[src/rtl/regfile_scoreboard.sv]
// rtl/regfile_scoreboard.sv - multi-port register file with per-register busy scoreboard
// Combinational reads with optional same-cycle write forwarding; issue marks a register busy until writeback.
module regfile_scoreboard #(
  parameter int B        = 32,
  parameter int N        = 5,
  parameter int NR       = 2,
  parameter int NW       = 2,
  parameter int ZERO_REG = 1,
  parameter int BYPASS   = 1
) (
  input  logic            clk,
  input  logic            rst_n,
  input  logic [NR*N-1:0] r_addr,
  output logic [NR*B-1:0] r_data,
  output logic [NR-1:0]   r_busy,
  input  logic [NW-1:0]   w_en,
  input  logic [NW*N-1:0] w_addr,
  input  logic [NW*B-1:0] w_data,
  input  logic            iss_en,
  input  logic [N-1:0]    iss_addr,
  output logic            iss_ready,
  output logic [N:0]      busy_cnt
);
  localparam int D = 1 << N;

  logic [B-1:0]  mem [D];
  logic [D-1:0]  busy;
  logic [D-1:0]  wr_hit;
  logic [D-1:0]  fwd_hit;
  logic [D-1:0]  busy_eff;
  logic [D-1:0]  busy_nxt;
  logic [NW-1:0] w_live;
  logic [N:0]    cnt_nxt;

  // Pending writes are masked in reset so forwarding cannot leak data while storage reads as zero.
  assign w_live = w_en & {NW{rst_n}};

  always_comb begin
    wr_hit = '0;
    for (int j = 0; j < NW; j++) begin
      if (w_live[j]) wr_hit[w_addr[j*N +: N]] = 1'b1;
    end
  end

  assign fwd_hit = (BYPASS != 0) ? wr_hit : '0;

  always_comb begin
    busy_eff = busy & ~fwd_hit;
    if (ZERO_REG != 0) busy_eff[0] = 1'b0;
  end

  assign iss_ready = ~busy_eff[iss_addr];

  // Issue is applied after writeback clears so a same-cycle producer leaves the register busy.
  always_comb begin
    busy_nxt = busy & ~wr_hit;
    if (iss_en && iss_ready) busy_nxt[iss_addr] = 1'b1;
    if (ZERO_REG != 0) busy_nxt[0] = 1'b0;
    cnt_nxt = '0;
    for (int i = 0; i < D; i++) begin
      cnt_nxt = cnt_nxt + {{N{1'b0}}, busy_nxt[i]};
    end
  end

  always_comb begin
    r_data = '0;
    r_busy = '0;
    for (int k = 0; k < NR; k++) begin
      r_data[k*B +: B] = mem[r_addr[k*N +: N]];
      if (BYPASS != 0) begin
        for (int j = 0; j < NW; j++) begin
          if (w_live[j] && (w_addr[j*N +: N] == r_addr[k*N +: N])) r_data[k*B +: B] = w_data[j*B +: B];
        end
      end
      if ((ZERO_REG != 0) && (r_addr[k*N +: N] == '0)) r_data[k*B +: B] = '0;
      r_busy[k] = busy_eff[r_addr[k*N +: N]];
    end
  end

  always_ff @(posedge clk or negedge rst_n) begin
    if (!rst_n) begin
      for (int i = 0; i < D; i++) mem[i] <= '0;
      busy     <= '0;
      busy_cnt <= '0;
    end else begin
      for (int j = 0; j < NW; j++) begin
        if (w_en[j] && !((ZERO_REG != 0) && (w_addr[j*N +: N] == '0)))
          mem[w_addr[j*N +: N]] <= w_data[j*B +: B];
      end
      busy     <= busy_nxt;
      busy_cnt <= cnt_nxt;
    end
  end
endmodule

[config.mk]
export PLATFORM = asap7
export DESIGN_NAME = regfile_scoreboard
export DESIGN_NICKNAME = d
export VERILOG_FILES = /design/src/rtl/regfile_scoreboard.sv
export SDC_FILE = /design/constraint.sdc
export NUM_CORES = 2
export LEC_CHECK = 0
export BUFFER_PORTS_ARGS = -buffer_cell BUFx2_ASAP7_75t_R
export CELL_PAD_IN_SITES_DETAIL_PLACEMENT = 1
export CELL_PAD_IN_SITES_GLOBAL_PLACEMENT = 2
export CORE_MARGIN = 1.5
export CORE_UTILIZATION = 36
export CORNER = BC
export DETAILED_ROUTE_END_ITERATION = 6
export PLACE_DENSITY = 0.72
export SYNTH_ARGS = -nofsm -noshare
export SYNTH_HDL_FRONTEND = slang
export SYNTH_SLANG_ARGS = --single-unit
[constraint.sdc]
# times in ps, capacitances in fF
create_clock -name clk -period 620 [get_ports clk]
set_clock_uncertainty 20 [all_clocks]
set_input_delay 62 -clock clk [delete_from_list [all_inputs] [get_ports clk]]
set_output_delay 62 -clock clk [all_outputs]
set_load 5 [all_outputs]
==> results.ini <==
[floorplan]
dieArea_sq_um=3630
initial_core_util_pct=36.2
rows=211
fp.dieW_um=60.3
die_y_um=60.3
coreArea_sq_um=3260
io_pins=167

[worst_setup_path]
critPathTopFamily=adder cells
crit_path_frequent_cell=FAx1
path_buf_inv=10
crit_arrival_ps=720
start_kind=input pin
worst-path-max-fanout=9
cp-end-kind=register
slowest_stage=FAx1
ff2ff_setup_slack_ps=-38
crit_type=input pin to register
cpPeakStageDelay_ps=58
required_ps=682

[route]
vias=112000
wl_per_cell_um=5.12
drc_errors=0
drt_pre_antenna_iters=6
first_iter_violations=5116
antenna_left=0
routed_wirelength_um=54200
routed_via_density=10.6

[global_routing]
grt.m2_usage_pct=36.8
track_usage_pct=17.0
grt_max_degree=113
use_m4_pct=6.60
overflow=0
grt_first_pass_wirelength_um=71600
m3_usage_pct=35.1
grt_pass1_vias=92900
grt.busiest_layer=M2

[sta]
max_freq_ghz=1.52
grt_setup_unrepaired=yes
relSlewSlack_pct=-7.37
setup_slack_ps=-38.5
tightest_slew_ps=344
slew_violations=78
whs_ps=17.8
min_period_ps=659
setup_viol=3
hold_violations=0
min_period_over_period_pct=106

[power]
power.density_nw_per_um2=9830
ir_worst_vdd_mv=14.5
p_leak_nw=656
finalPower_w=0.0124

[clock_tree]
cts_max_level=3
cts_made_buffers=70
cts.sink_count=1028
path_clk_slew_ps=13
clk_path_buf_depth=4
clk_latency_ps=98
cts_root_buffer=BUFx16f
cts_tree=done

[synthesis]
ys_warn_count=1
synthesis.area_sq_um=1180
yosys_register_bits=1028
postSynthAreaPerCell_sq_um=0.128
ys.flop_type=DFFASRHQNx1
async_flop_share_pct=100
yosysSeqAreaShare_pct=33.0
synth.distinct_cells=47
postSynthCellCount=9221

[placement]
portBuffers=165
hpwl_um=31300
gp_congestion=0.618

[layout]
layout_commonest_cell=OA21x2
area_growth_syn_to_layout_pct=7.17
fillCellCount=19400
nNetsFinal=10000
mostFrequentLayoutCells=OA21x2, DFFASRHQNx1, TIEHIx1
diodes=0
drive_gt1_share_pct=33.1

[status]
status=complete, but fails checks
violations=slew limit, setup timing

[hold_path]
hp-class=input pin to register

[job]
max_cap_violations=0

## state kept, by name (all words and copies together), names as in the netlist
| register | flops |
|---|---|
| mem | 992 |
| busy_cnt | 5 |
| busy | 31 |
## synth_stat cells, types with 143 or more instances
cell type / count / area (sq um)
BUFx2: 1172 / 85.4
OA21x2: 1090 / 111
DFFASRHQNx1: 1028 / 390
AO221x1: 1010 / 147
OA211x2: 989 / 115
NOR2x1: 972 / 85.0
NAND2x1: 966 / 84.5
INVx1: 597 / 26.1
OR3x1: 539 / 47.2
AND3x1: 225 / 19.7
AO21x1: 172 / 15.0
AND2x2: 143 / 12.5
## path summary, 6_finish.rpt
| check | to | startpoint | cells past startpoint |
|---|---|---|---|
| worst min-delay path | mem[129] | w_data[1] | 4 |
| max in group asynchronous | mem[555] | rst_n | 10 |
| worst max-delay path | busy_cnt[3] | w_addr[6] | 27 |
| worst min register to register | mem[895] | mem[895] | 2 |
| worst max register to register | busy_cnt[3] | busy[30] | 24 |
| min in group asynchronous | busy[5] | rst_n | 8 |
## power by group
part | internal (W) | switching [W] | total [W]
Clock | 0.00173 | 0.00107 | 0.00279
Combinational | 0.00309 | 0.00250 | 0.00559
Sequential | 0.00335 | 0.000714 | 0.00406
Total | 0.00817 | 0.00428 | 0.0124
## through the flow
step / instance area (sq um) / setup TNS, ps / worst slack, ps / util (%) / std cells
finish: 1270 / -57.3 / -38.5 / 38.8 / 10600
global placement: 1210 / -553 / -147 / 37.2 / 10300
floorplan: 1230 / -181 / -72.8 / - / 10200
CTS: 1270 / -53.0 / -36.8 / 38.8 / 10600
global route: 1270 / -141 / -61.0 / 38.8 / 10600
detailed placement: 1210 / -507 / -140 / 37.2 / 10300
## worst reg2reg max path, stage delays in order (launching register included)
cell and delay, ps:
DFFASRHQNx1 49, OR2x2 23, OA221x2 26, OA21x2 17
OR4x1 28, OR3x2 34, AO21x2 26, FAx1 44
INVx1 15, FAx1 35, INVx1 15, FAx1 39
INVx1 13, FAx1 32, INVx1 13, FAx1 32
INVx1 14, FAx1 30, INVx1 14, FAx1 14
INVx1 15, FAx1 23, FAx1 25, XNOR2x2 30
XNOR2x2 20
## final cells by class
cell class                      count  area [sq um]  area share (%)
Tie cell                         1029          45.0            3.56
Clock buffer                      101          35.7            2.82
Clock inverter                     14          1.49           0.118
Tap cell                          635          18.5            1.46
Sequential cell                  1028           390            30.8
Inverter                          605          26.8            2.12
Multi-Input combinational cell   6366           677            53.5
Timing Repair Buffer              802          70.9            5.60
## cells by family (layout without fill, tap and decap cells)
family | count (synthesis) | after routing | share of synthesized area, %
xor gates and xnor gates | 16 | 16 | 0.217
DFF | 1028 | 1028 | 33.0
and+or+nand+nor | 2897 | 2898 | 21.5
other | 2 | 1029 | 0.00741
adders and majority gates | 26 | 26 | 0.437
AOI/OAI and AO/OA | 3426 | 3426 | 34.9
buffers and inverters | 1826 | 1522 | 9.88
## routing by layer
metal	share of wire (%)	vias to the layer above	wire [um]
M7	0	-	0
M6	0.039	0	21
M5	4.2	19	2300
M4	17	1217	9030
M3	48	12500	26100
M2	31	64400	16700
M1	-	33700	-
## repair_timing
action	in CTS	in global routing
setup buffers	7	1
pin swaps	12	1
endpoints found under the setup margin	4	4
endpoints found under the hold margin	1052	0
hold buffers	187	0
gates cloned	1	0
resized for setup	3	0
Power figures use the tool's default switching activity.
